<file path="src/rtl/ps2_pkg.sv">
// Shared definitions for the PS/2 keyboard receiver: FSM encoding, prefix bytes,
// the decoded key record and the odd-parity helper.
package ps2_pkg;

    typedef enum logic [1:0] {
        IDLE,
        DATA,
        PARITY,
        STOP
    } ps2_state_e;

    localparam logic [7:0] PS2_EXT_PREFIX   = 8'hE0;
    localparam logic [7:0] PS2_BREAK_PREFIX = 8'hF0;
    localparam int         PS2_FRAME_BITS   = 8;

    typedef struct packed {
        logic [7:0] code;
        logic       brk;
        logic       ext;
    } ps2_key_t;

    // Odd parity: data bits plus parity bit must hold an odd number of ones.
    function automatic logic ps2_odd_parity_ok(input logic [7:0] data, input logic par);
        return ^{data, par};
    endfunction

endpackage

</file>
<file path="src/rtl/ps2_line_filter.sv">
// PS/2 pin conditioning: 2-flop synchronizers on both lines, a FILTER_LEN-sample
// level filter on the clock line and a one-cycle strobe on its falling edge.
module ps2_line_filter #(
    parameter int FILTER_LEN = 8
) (
    input  logic clock,
    input  logic reset,
    input  logic ps2_clk,
    input  logic ps2_dat,
    output logic dat_sync,
    output logic clk_fall
);
    localparam int CW = (FILTER_LEN < 2) ? 1 : $clog2(FILTER_LEN);
    localparam logic [CW-1:0] CNT_LAST = CW'(FILTER_LEN - 1);

    logic [1:0]    clk_sr;
    logic [1:0]    dat_sr;
    logic          clk_filt;
    logic [CW-1:0] flt_cnt;

    always_ff @(posedge clock) begin
        if (reset) begin
            clk_sr   <= 2'b11;
            dat_sr   <= 2'b11;
            clk_filt <= 1'b1;
            flt_cnt  <= '0;
            clk_fall <= 1'b0;
        end else begin
            clk_sr   <= {clk_sr[0], ps2_clk};
            dat_sr   <= {dat_sr[0], ps2_dat};
            clk_fall <= 1'b0;
            // Any sample agreeing with the current level restarts the run.
            if (clk_sr[1] == clk_filt) begin
                flt_cnt <= '0;
            end else if (flt_cnt == CNT_LAST) begin
                clk_filt <= clk_sr[1];
                flt_cnt  <= '0;
                clk_fall <= clk_filt;
            end else begin
                flt_cnt <= flt_cnt + CW'(1);
            end
        end
    end

    assign dat_sync = dat_sr[1];

endmodule

</file>
<file path="src/rtl/ps2_key_receiver.sv">
// PS/2 device-to-host frame receiver with E0/F0 prefix folding into key events.
// Optional macro PS2_PARITY_CHECK_EN: reject bad-parity frames with a parity_error pulse.
module ps2_key_receiver
    import ps2_pkg::*;
#(
    parameter int FILTER_LEN     = 8,
    parameter int TIMEOUT_CYCLES = 50000
) (
    input  logic       clock,
    input  logic       reset,
    input  logic       ps2_clk,
    input  logic       ps2_dat,
    output logic       key_valid,
    output logic [7:0] key_code,
    output logic       key_release,
    output logic       key_extended,
    output logic       parity_error,
    output logic       frame_error
);
    localparam int TW = $clog2(TIMEOUT_CYCLES + 1);
    localparam int BW = $clog2(PS2_FRAME_BITS + 1);
    localparam logic [TW-1:0] TMO_LAST = TW'(TIMEOUT_CYCLES - 1);
    localparam logic [BW-1:0] LAST_BIT = BW'(PS2_FRAME_BITS - 1);

    logic strobe;
    logic dat_s;

    ps2_line_filter #(
        .FILTER_LEN (FILTER_LEN)
    ) u_line (
        .clock    (clock),
        .reset    (reset),
        .ps2_clk  (ps2_clk),
        .ps2_dat  (ps2_dat),
        .dat_sync (dat_s),
        .clk_fall (strobe)
    );

    ps2_state_e    state, state_n;
    logic [BW-1:0] bit_cnt, bit_cnt_n;
    logic [7:0]    shift, shift_n;
    logic [TW-1:0] tmo_cnt;
    logic          ext_flag, ext_flag_n;
    logic          brk_flag, brk_flag_n;
    logic          tmo_hit;
    ps2_key_t      key_q, key_n;
    logic          kv_n;
    logic          ferr_n;

`ifdef PS2_PARITY_CHECK_EN
    logic par_bit;
    logic parity_ok;
    logic perr_n;

    always_ff @(posedge clock) begin
        if (reset)
            par_bit <= 1'b0;
        else if (strobe && state == PARITY)
            par_bit <= dat_s;
    end

    assign parity_ok = ps2_odd_parity_ok(shift, par_bit);
`endif

    // A strobe always takes priority over an expiring timeout.
    assign tmo_hit = (state != IDLE) && (tmo_cnt == TMO_LAST);

    always_comb begin
        state_n    = state;
        bit_cnt_n  = bit_cnt;
        shift_n    = shift;
        ext_flag_n = ext_flag;
        brk_flag_n = brk_flag;
        key_n      = key_q;
        kv_n       = 1'b0;
        ferr_n     = 1'b0;
`ifdef PS2_PARITY_CHECK_EN
        perr_n     = 1'b0;
`endif
        if (strobe) begin
            unique case (state)
                IDLE: begin
                    if (!dat_s) begin
                        state_n   = DATA;
                        bit_cnt_n = '0;
                    end
                end
                DATA: begin
                    shift_n   = {dat_s, shift[7:1]};
                    bit_cnt_n = bit_cnt + BW'(1);
                    if (bit_cnt == LAST_BIT)
                        state_n = PARITY;
                end
                PARITY: state_n = STOP;
                STOP: begin
                    state_n = IDLE;
                    if (!dat_s) begin
                        ferr_n     = 1'b1;
                        ext_flag_n = 1'b0;
                        brk_flag_n = 1'b0;
                    end
`ifdef PS2_PARITY_CHECK_EN
                    else if (!parity_ok) begin
                        perr_n     = 1'b1;
                        ext_flag_n = 1'b0;
                        brk_flag_n = 1'b0;
                    end
`endif
                    else if (shift == PS2_EXT_PREFIX) begin
                        ext_flag_n = 1'b1;
                    end else if (shift == PS2_BREAK_PREFIX) begin
                        brk_flag_n = 1'b1;
                    end else begin
                        kv_n       = 1'b1;
                        key_n      = '{code: shift, brk: brk_flag, ext: ext_flag};
                        ext_flag_n = 1'b0;
                        brk_flag_n = 1'b0;
                    end
                end
                default: state_n = IDLE;
            endcase
        end else if (tmo_hit) begin
            state_n    = IDLE;
            ferr_n     = 1'b1;
            ext_flag_n = 1'b0;
            brk_flag_n = 1'b0;
        end
    end

    always_ff @(posedge clock) begin
        if (reset) begin
            state    <= IDLE;
            bit_cnt  <= '0;
            shift    <= '0;
            ext_flag <= 1'b0;
            brk_flag <= 1'b0;
        end else begin
            state    <= state_n;
            bit_cnt  <= bit_cnt_n;
            shift    <= shift_n;
            ext_flag <= ext_flag_n;
            brk_flag <= brk_flag_n;
        end
    end

    always_ff @(posedge clock) begin
        if (reset || state == IDLE || strobe || tmo_hit)
            tmo_cnt <= '0;
        else
            tmo_cnt <= tmo_cnt + TW'(1);
    end

    // Outputs are registered, so every event lands one cycle after its deciding strobe.
    always_ff @(posedge clock) begin
        if (reset) begin
            key_valid   <= 1'b0;
            key_q       <= '0;
            frame_error <= 1'b0;
        end else begin
            key_valid   <= kv_n;
            key_q       <= key_n;
            frame_error <= ferr_n;
        end
    end

`ifdef PS2_PARITY_CHECK_EN
    always_ff @(posedge clock) begin
        if (reset)
            parity_error <= 1'b0;
        else
            parity_error <= perr_n;
    end
`else
    assign parity_error = 1'b0;
`endif

    assign key_code     = key_q.code;
    assign key_release  = key_q.brk;
    assign key_extended = key_q.ext;

endmodule

</file>
<file path="config.mk">
export PLATFORM = asap7
export DESIGN_NAME = ps2_key_receiver
export DESIGN_NICKNAME = d
export VERILOG_FILES = /design/src/rtl/ps2_pkg.sv /design/src/rtl/ps2_line_filter.sv /design/src/rtl/ps2_key_receiver.sv
export SDC_FILE = /design/constraint.sdc
export NUM_CORES = 1
export LEC_CHECK = 0
export ABC_CLOCK_PERIOD_IN_PS = 170
export BUFFER_PORTS_ARGS = -buffer_cell BUFx3_ASAP7_75t_R
export CELL_PAD_IN_SITES_DETAIL_PLACEMENT = 0
export CELL_PAD_IN_SITES_GLOBAL_PLACEMENT = 1
export CORE_ASPECT_RATIO = 1.75
export CORE_UTILIZATION = 44
export CORNER = BC
export CTS_CLUSTER_SIZE = 12
export DETAILED_ROUTE_END_ITERATION = 10
export PLACE_DENSITY = 0.81
export RECOVER_POWER = 100
export SLEW_MARGIN = 30
export SYNTH_ARGS = -nofsm -noshare
export SYNTH_HDL_FRONTEND = slang
export SYNTH_HIERARCHICAL = 1
export SYNTH_MINIMUM_KEEP_SIZE = 0
export SYNTH_SLANG_ARGS = --single-unit
</file>
<file path="constraint.sdc">
# times in ps, capacitances in fF
create_clock -name clock -period 170 [get_ports clock]
set_input_delay 8.5 -clock clock [delete_from_list [all_inputs] [get_ports clock]]
set_output_delay 8.5 -clock clock [all_outputs]
set_load 0.5 [all_outputs]
</file>
<file path="asap7_excerpts/config.mk">
# Some lines of asap7/config.mk
# A value set with ?= is a default, which the design's own settings replace.
export DONT_USE_CELLS          = *x1p*_ASAP7* *xp*_ASAP7*
export DONT_USE_CELLS          += SDF* ICG*
export IO_PLACER_H             ?= M4
export IO_PLACER_V             ?= M5
export PLACE_DENSITY ?= 0.60
export MIN_ROUTING_LAYER       ?= M2
export MIN_CLK_ROUTING_LAYER   ?= M4
export MAX_ROUTING_LAYER       ?= M7
</file>
<file path="asap7_excerpts/tech.lef">
# Some lines of asap7/lef/asap7_tech_1x_201209.lef
LAYER M1
  TYPE ROUTING ;
  DIRECTION VERTICAL ;
  PITCH 0.036 ;
  WIDTH 0.018 ;
END M1
LAYER M2
  TYPE ROUTING ;
  DIRECTION HORIZONTAL ;
  WIDTH 0.018 ;
  PITCH 0.045 0.036 ;
END M2
LAYER M3
  TYPE ROUTING ;
  DIRECTION VERTICAL ;
  PITCH 0.036 ;
  WIDTH 0.018 ;
END M3
LAYER M4
  TYPE ROUTING ;
  DIRECTION HORIZONTAL ;
  PITCH 0.048 ;
  WIDTH 0.024 ;
END M4
LAYER M5
  TYPE ROUTING ;
  DIRECTION VERTICAL ;
  PITCH 0.048 ;
  WIDTH 0.024 ;
END M5
LAYER M6
  TYPE ROUTING ;
  DIRECTION HORIZONTAL ;
  PITCH 0.064 ;
  WIDTH 0.032 ;
END M6
LAYER M7
  TYPE ROUTING ;
  DIRECTION VERTICAL ;
  PITCH 0.064 ;
  WIDTH 0.032 ;
  TYPE ROUTING ;
  DIRECTION VERTICAL ;
END M7
# Some lines of asap7/lef/asap7sc7p5t_28_R_1x_220121a.lef
SITE asap7sc7p5t
  CLASS CORE ;
  SIZE 0.054 BY 0.270 ;
END asap7sc7p5t
</file>
<file path="asap7_excerpts/setRC.tcl">
# Some lines of asap7/setRC.tcl
# Resistance in kohm and capacitance in fF, per um of wire. Final timing uses extracted values instead.
set_layer_rc -layer M2 -resistance 4.62311E-02 -capacitance 1.84542E-01
set_layer_rc -layer M3 -resistance 3.63251E-02 -capacitance 1.53955E-01
set_layer_rc -layer M4 -resistance 2.03083E-02 -capacitance 1.89434E-01
set_layer_rc -layer M5 -resistance 1.93005E-02 -capacitance 1.71593E-01
set_layer_rc -layer M6 -resistance 1.18619E-02 -capacitance 1.76146E-01
set_layer_rc -layer M7 -resistance 1.25311E-02 -capacitance 1.47030E-01
set_wire_rc -signal -resistance 3.23151E-02 -capacitance 1.73323E-01
set_wire_rc -clock -resistance 5.13971E-02 -capacitance 1.44549E-01
</file>
<file path="asap7_excerpts/cells.lib">
/* Excerpt of the cell library that the flow read, with its values unchanged. Cells: for some kinds
   of gate, the type with the most instances after synthesis. It also covers part of the worst setup
   path after layout. Delay tables are given for some arcs of that path, cut to the rows and columns
   near its slews and loads. The other tables are samples, cut to their first index points. Units
   and nominal conditions, the same in each file, are given once. Other cells, attributes and tables
   are omitted. */
/* asap7/lib/NLDM/asap7sc7p5t_INVBUF_RVT_FF_nldm_220122.lib.gz */
library (asap7sc7p5t_INVBUF_RVT_FF_nldm_211120) {
  delay_model : table_lookup;
  capacitive_load_unit (1,ff);
  leakage_power_unit : "1pW";
  time_unit : "1ps";
  voltage_unit : "1V";
  input_threshold_pct_fall : 50;
  input_threshold_pct_rise : 50;
  nom_temperature : 0;
  nom_voltage : 0.77;
  output_threshold_pct_fall : 50;
  output_threshold_pct_rise : 50;
  slew_lower_threshold_pct_fall : 10;
  slew_lower_threshold_pct_rise : 10;
  slew_upper_threshold_pct_fall : 90;
  slew_upper_threshold_pct_rise : 90;
  operating_conditions (PVT_0P77V_0C) {
    process : 1;
    temperature : 0;
    voltage : 0.77;
  }
  lu_table_template (delay_template_7x7_x1) {
    variable_1 : input_net_transition;
    variable_2 : total_output_net_capacitance;
  }
  cell (BUFx6f_ASAP7_75t_R) {
    area : 0.1458;
    pin (Y) {
      direction : output;
      function : "A";
      max_capacitance : 184.32;
      timing () {
        related_pin : "A";
        timing_sense : positive_unate;
        timing_type : combinational;
        cell_fall (delay_template_7x7_x1) {
          index_1 ("5, 10, 20");
          index_2 ("5.76, 11.52");
          values ( \
            "13.293, 16.0337", \
            "14.9841, 17.745", \
            "18.0847, 20.795" \
          );
        }
      }
    }
    pin (A) {
      direction : input;
      capacitance : 1.33316;
      rise_capacitance : 1.33316;
      fall_capacitance : 1.32962;
    }
  }
  cell (INVx1_ASAP7_75t_R) {
    area : 0.04374;
    leakage_power () {
      value : 32.6162;
    }
    pin (Y) {
      direction : output;
      function : "!A";
      max_capacitance : 46.08;
    }
    pin (A) {
      direction : input;
      capacitance : 0.683716;
      rise_capacitance : 0.683678;
      fall_capacitance : 0.683716;
    }
  }
}
/* asap7/lib/NLDM/asap7sc7p5t_OA_RVT_FF_nldm_211120.lib.gz */
library (asap7sc7p5t_OA_RVT_FF_nldm_211120) {
  lu_table_template (delay_template_7x7_x1) {
    variable_1 : input_net_transition;
    variable_2 : total_output_net_capacitance;
  }
  cell (OA31x2_ASAP7_75t_R) {
    area : 0.2187;
    pin (Y) {
      direction : output;
      function : "(A1 * B1) + (A2 * B1) + (A3 * B1)";
      max_capacitance : 92.16;
      timing () {
        related_pin : "A1";
        timing_sense : positive_unate;
        timing_type : combinational;
        cell_fall (delay_template_7x7_x1) {
          index_1 ("10, 20");
          index_2 ("2.88, 5.76");
          values ( \
            "20.693, 24.8834", \
            "22.313, 26.4907" \
          );
        }
      }
    }
    pin (A1) {
      direction : input;
      capacitance : 0.976859;
      rise_capacitance : 0.958731;
      fall_capacitance : 0.976859;
    }
    pin (A2) {
      direction : input;
      capacitance : 0.981166;
      rise_capacitance : 0.965254;
      fall_capacitance : 0.981166;
    }
    pin (A3) {
      direction : input;
      capacitance : 1.15869;
      rise_capacitance : 1.15869;
      fall_capacitance : 1.1571;
    }
    pin (B1) {
      direction : input;
      capacitance : 0.556164;
      rise_capacitance : 0.556164;
      fall_capacitance : 0.54864;
    }
  }
}
/* asap7/lib/NLDM/asap7sc7p5t_SIMPLE_RVT_FF_nldm_211120.lib.gz */
library (asap7sc7p5t_SIMPLE_RVT_FF_nldm_250407) {
  lu_table_template (delay_template_7x7) {
    variable_1 : input_net_transition;
    variable_2 : total_output_net_capacitance;
  }
  power_lut_template (power_template_7x7) {
    variable_1 : input_transition_time;
    variable_2 : total_output_net_capacitance;
  }
  cell (AND3x2_ASAP7_75t_R) {
    area : 0.10206;
    pin (Y) {
      direction : output;
      function : "(A * B * C)";
      max_capacitance : 92.16;
      timing () {
        related_pin : "A";
        timing_sense : positive_unate;
        timing_type : combinational;
        cell_fall (delay_template_7x7) {
          index_1 ("10, 20");
          index_2 ("1.44, 2.88");
          values ( \
            "13.6799, 15.7943", \
            "16.6254, 18.7619" \
          );
        }
      }
    }
    pin (A) {
      direction : input;
      capacitance : 0.654126;
      rise_capacitance : 0.653265;
      fall_capacitance : 0.654126;
    }
    pin (B) {
      direction : input;
      capacitance : 0.612335;
      rise_capacitance : 0.612335;
      fall_capacitance : 0.60135;
    }
    pin (C) {
      direction : input;
      capacitance : 0.645518;
      rise_capacitance : 0.645518;
      fall_capacitance : 0.633676;
    }
  }
  cell (NAND2x1_ASAP7_75t_R) {
    area : 0.08748;
    cell_leakage_power : 73.0228;
    leakage_power () {
      value : 73.0228;
    }
    pin (Y) {
      direction : output;
      function : "(!A) + (!B)";
      max_capacitance : 46.08;
      internal_power () {
        related_pin : "B";
        rise_power (power_template_7x7) {
          index_1 ("5, 10, 20");
          index_2 ("0.72, 1.44");
          values ( \
            "0.258992, 0.283162", \
            "0.236216, 0.257186", \
            "0.228164, 0.240709" \
          );
        }
      }
    }
    pin (A) {
      direction : input;
      capacitance : 1.07898;
      rise_capacitance : 1.07898;
      fall_capacitance : 1.04531;
    }
    pin (B) {
      direction : input;
      capacitance : 1.08055;
      rise_capacitance : 1.07894;
      fall_capacitance : 1.08055;
    }
  }
  cell (OR4x2_ASAP7_75t_R) {
    area : 0.11664;
    pin (Y) {
      direction : output;
      function : "(A) + (B) + (C) + (D)";
      max_capacitance : 92.16;
      timing () {
        related_pin : "A";
        timing_sense : positive_unate;
        timing_type : combinational;
        cell_fall (delay_template_7x7) {
          index_1 ("10, 20");
          index_2 ("5.76, 11.52, 23.04");
          values ( \
            "37.4677, 46.0599, 60.8753", \
            "40.0703, 48.6542, 63.4762" \
          );
        }
      }
    }
    pin (A) {
      direction : input;
      capacitance : 0.656953;
      rise_capacitance : 0.656953;
      fall_capacitance : 0.655805;
    }
    pin (B) {
      direction : input;
      capacitance : 0.61397;
      rise_capacitance : 0.602273;
      fall_capacitance : 0.61397;
    }
    pin (C) {
      direction : input;
      capacitance : 0.611683;
      rise_capacitance : 0.599487;
      fall_capacitance : 0.611683;
    }
    pin (D) {
      direction : input;
      capacitance : 0.629715;
      rise_capacitance : 0.616013;
      fall_capacitance : 0.629715;
    }
  }
}
/* asap7/lib/NLDM/asap7sc7p5t_SEQ_RVT_FF_nldm_220123.lib */
library (asap7sc7p5t_SEQ_RVT_FF_nldm_220123) {
  lu_table_template (delay_template_7x7) {
    variable_1 : input_net_transition;
    variable_2 : total_output_net_capacitance;
  }
  power_lut_template (passive_power_template_7x1) {
    variable_1 : input_transition_time;
  }
  cell (DFFHQNx1_ASAP7_75t_R) {
    area : 0.2916;
    leakage_power () {
      value : 150.698;
    }
    pin (QN) {
      direction : output;
      function : "IQN";
      max_capacitance : 46.08;
    }
    pin (CLK) {
      direction : input;
      capacitance : 0.52201;
      rise_capacitance : 0.517449;
      fall_capacitance : 0.52201;
      internal_power () {
        when : "(!D * !QN)";
        fall_power (passive_power_template_7x1) {
          index_1 ("5, 10, 20");
          values ( \
            "0.729938, 0.724046, 0.718802" \
          );
        }
      }
    }
    pin (D) {
      direction : input;
      capacitance : 0.62135;
      rise_capacitance : 0.62135;
      fall_capacitance : 0.619256;
    }
    ff (IQN,IQNN) {
      clocked_on : "CLK";
      next_state : "!D";
    }
  }
  cell (DFFHQNx2_ASAP7_75t_R) {
    area : 0.30618;
    pin (QN) {
      direction : output;
      function : "IQN";
      max_capacitance : 92.16;
      timing () {
        related_pin : "CLK";
        timing_sense : non_unate;
        timing_type : rising_edge;
        cell_fall (delay_template_7x7) {
          index_1 ("20, 40");
          index_2 ("1.44, 2.88, 5.76");
          values ( \
            "44.188, 48.2708, 54.794", \
            "48.1432, 52.2227, 58.7419" \
          );
        }
      }
    }
    pin (CLK) {
      direction : input;
      capacitance : 0.521959;
      rise_capacitance : 0.517415;
      fall_capacitance : 0.521959;
    }
    pin (D) {
      direction : input;
      capacitance : 0.621553;
      rise_capacitance : 0.621553;
      fall_capacitance : 0.619432;
    }
    ff (IQN,IQNN) {
      clocked_on : "CLK";
      next_state : "!D";
    }
  }
}
</file>
# ---- Use of the excerpt's cells after synthesis
# cell count total_area_um2
set synth_cell_usage {}
lappend synth_cell_usage {DFFHQNx1 53 15.455}
lappend synth_cell_usage {INVx1 41 1.793}
lappend synth_cell_usage {NAND2x1 29 2.537}
lappend synth_cell_usage {AND3x2 5 0.510}
lappend synth_cell_usage {OA31x2 4 0.875}
lappend synth_cell_usage {BUFx6f 1 0.146}
lappend synth_cell_usage {{other types (27)} 144 15.003}
lappend synth_cell_usage {{all cells} 277 36.319}

# ---- Cell delays on the worst setup path of the routed design
# Extracted parasitics: loads include the wires, and delays are computed at the effective capacitance, not at the whole load.
dict set report layout_launch {
  path_kind {register to register}
  launch_clk_at_ps 44.3
}
# cell pins edge_in_out wire_delay_in_ps input_transition_ps load_cap_fF arc_delay_ps t_out_ps
set layout_arcs {}
lappend layout_arcs {DFFHQNx2 CLK->QN rise->fall 0.0 21.8 1.40 44.4 88.7}
lappend layout_arcs {OR4x2 A->Y fall->fall 0.1 15.8 5.78 38.4 127.2}
lappend layout_arcs {OR4x1 B->Y fall->fall 1.0 24.5 1.91 32.0 160.3}
lappend layout_arcs {OA31x2 A1->Y fall->fall 0.2 16.8 4.84 24.4 184.8}
lappend layout_arcs {BUFx6f A->Y fall->fall 0.2 19.3 7.29 18.3 203.4}
lappend layout_arcs {AND3x2 A->Y fall->fall 0.6 10.5 0.68 12.7 216.7}
dict set report layout_capture {
  arrival_ps 216.7
  required_time_ps 215.0
  path_slack_ps -1.8
}

==> flow_summary.yaml <==
placement:
  port_buffers: 15
  globalplace.congestion: 0.524
  dpl_cell_area_um2: 43.0
  dp_slack_ps: -13.2
  dp_hpwl_um: 463
  dp_cells: 406
clock_tree:
  clk_latency_ps: 44
  cts.sinks: 53
  clock-root-buffer: "BUFx4"
  htreeDepth: 2
  cts_tree: "built"
  cts.path.max_buffers: 2
  cts_buffers: 5
  cts.reportedPaths.clkPinSlew_ps: 22
routing:
  viasPerCell: 5.86
  routed_wl_um: 611
  vias: 2477
  drc: 0
  first_pass_iters: 3
  drt_iter0_drc: 40
  wl_per_cell_um: 1.44
  ant_nets: 0
timing:
  finalWorstPathRequiredPeriod_ps: 172
  slew_headroom_pct: 84.1
  fmax_ghz: 5.82
  holdWs_ps: 7.85
  tightest_slew_ps: 50.9
  rsz0062_at_grt: "yes"
  finClkSkew_ps: 3.17
  hold_violations: 0
  setup_tns_ps: -15.6
  slew_violations: 0
  setup_viol: 17
  fin_ws_ps: -1.76
  fin_crit_sh_pct: 101
setup_path:
  startpoint: "tmo_cnt[1]$_SDFF_PP0_"
  reg2regPathDepth: 5
  cp_top_family: "simple AND/OR/NAND/NOR gates"
  cpPeakStageDelay_ps: 44
  slowest_stage: "DFFHQNx2"
  crit_arrival_ps: 217
  worst-path-buf-inv: 1
  start_kind: "flip-flop"
  cp.required_ps: 215
  r2r_start: "tmo_cnt[1]$_SDFF_PP0_"
  worst_setup_path_end_kind: "flip-flop"
  timing.rr.end: "tmo_cnt[13]$_SDFF_PP0_"
  critPathKind: "reg -> reg"
  cp_cell_sequence: "OR4x2 -> OR4x1 -> OA31x2 -> BUFx6f -> AND3x2"
  cp_max_fo: 9
  r2r_slack_ps: -2
yosys:
  syn_inst: 277
  synth_cell_types: 33
  syn_area_per_cell_um2: 0.131
  yosysWarnings: 33
  yosysSeqAreaShare_pct: 42.6
  syn_area_um2: 36.3
  synth-seq-cells: 53
  syn-num-nets: 281
  ys.flop_type: "DFFHQNx1"
  synthArstFlopShare_pct: 0
worst_hold_path:
  hold_path.class: "in -> reg"
  hold_end: "key_code[5]$_SDFFE_PP0P_"
  min_delay_path_depth: 4
  min_from: "reset"
layout:
  fill_cells: 484
  final_layout_size_suffix_gt1_share_pct: 43.0
  diodes: 0
  finish.instance_area_um2: 44.4
  fin_util_pct: 55.0
  area_growth_pct: 22.4
  final_cell_count_no_fill: 423
  fin_nets: 339
grt:
  grt_pass1_vias: 2508
  grt_max_degree: 26
  track_usage_pct: 6.48
  grt_pass1_wl_mm: 1.04
  grt_overflow: 0
status:
  violations: "setup timing"
  status: "finished, violations left"
die:
  die-height_um: 14.0
  fp-row-count: 44
  die_w_um: 8.87
  ioPinCount: 17
  floorplan.die_area_um2: 124
  core_area_um2: 80.8
  initial_core_util_pct: 44.9
power_and_ir_drop:
  powerDensity_nw_per_um2: 16800
  vdd_ir_drop_max_mv: 4.01
  power_uw: 747
  power_leakage_nw: 32.2
job:
  cap_violations: 0
cells in the final DEF, fill, tap and decap left out, drive strengths merged, types with 2 or more instances in the layout:
cell,count
AO31,2
OA31,4
XNOR2,2
AND2,6
OR4,9
AND3,12
BUF,73
OR3,11
OA21,5
NOR2,4
OR5,3
OR2,7
OA211,23
XOR2,4
OAI21,6
NOR3,2
AND5,3
AND4,16
AO21,14
INV,43
NAND2,29
DFFHQN,53
what timing repair did:
action,CTS,global route
hold buffers,8,0
setup buffers,2,0
resized for setup,4,2
pin swaps,4,1
endpoints found under the setup margin,19,21
hold endpoints to repair,11,0
synthesized netlist by cell type (all sizes together), types with 2 or more instances:
cell    count  area share (%)
AO31        2             1.3
NOR2        4            0.96
AND3       12             3.1
OR2         7             1.7
DFFHQN     53              43
OR4         9             2.5
OA211      23             7.4
OAI21       6             1.9
XOR2        4             1.8
OR5         3            0.96
AND5        3            0.96
INV        42             5.1
BUF        16             3.5
AND2        6             1.4
NAND2      29             7.0
AO21       14             3.4
OA31        4             2.4
OA21        5             1.4
XNOR2       2            0.88
NOR3        2            0.88
OR3        11             2.7
AND4       16             4.7
layer usage:
metal	vias to the layer above	wire (um)	GRT usage [%]
M5	0	14	2.30
M7	-	0	0
M1	1066	-	-
M2	1328	206	11.6
M4	19	28	1.48
M3	64	362	15.5
M6	0	0	0
where the power goes:
group          switching [mW]  internal (mW)
clock                   0.146          0.114
sequential            0.00114          0.468
combinational         0.00943        0.00852
total                   0.157          0.590
worst max-delay path by stage:
stage	end	slack (ps)	depth (start not counted)
2_1_floorplan	tmo_cnt[7]$_SDFF_PP0_	-16	6
4_1_cts	ext_flag$_SDFFE_PP0P_	-2	5
6_report	tmo_cnt[13]$_SDFF_PP0_	-2	5
3_3_place_gp	tmo_cnt[13]$_SDFF_PP0_	-12	4
5_1_grt	ext_flag$_SDFFE_PP0P_	-6	5
3_5_place_dp	ext_flag$_SDFFE_PP0P_	-13	5
kinds of logic (layout without fill, tap and decap cells):
kind of cell / count (synthesis) / count (layout) / share of synthesized area, %
and+or+nand+nor: 103 / 103 / 27.4
buffers and inverters: 58 / 116 / 8.59
AOI/OAI and AO/OA: 56 / 56 / 18.7
DFF: 53 / 53 / 42.6
xor gates and xnor gates: 6 / 6 / 2.65
other: 1 / 1 / 0.120
worst reg2reg max path, stage delays in order (launching register included):
cell      delay (ps)
DFFHQNx2          44
OR4x2             39
OR4x1             33
OA31x2            25
BUFx6f            19
AND3x2            13
sequential cells by signal, summed over array words and instances, names as in the netlist, 2 cells and up:
register	count
u_line/flt_cnt	3
state	2
shift	8
u_line/clk_sr	2
bit_cnt	4
key_code	8
u_line/dat_sr	2
tmo_cnt	16
final cells by class:
cell class	count	area (um^2)	area share, %
clock inverter	1	0.0729	0.164
sequential	53	15.5	34.8
timing repair buffer	67	5.96	13.4
tap	88	2.57	5.77
clock buffer	6	0.744	1.67
multi-input combinational	165	17.7	39.9
tie	1	0.0437	0.0984
inverter	42	1.85	4.17
No activity file was read; power rests on OpenSTA's default activity.
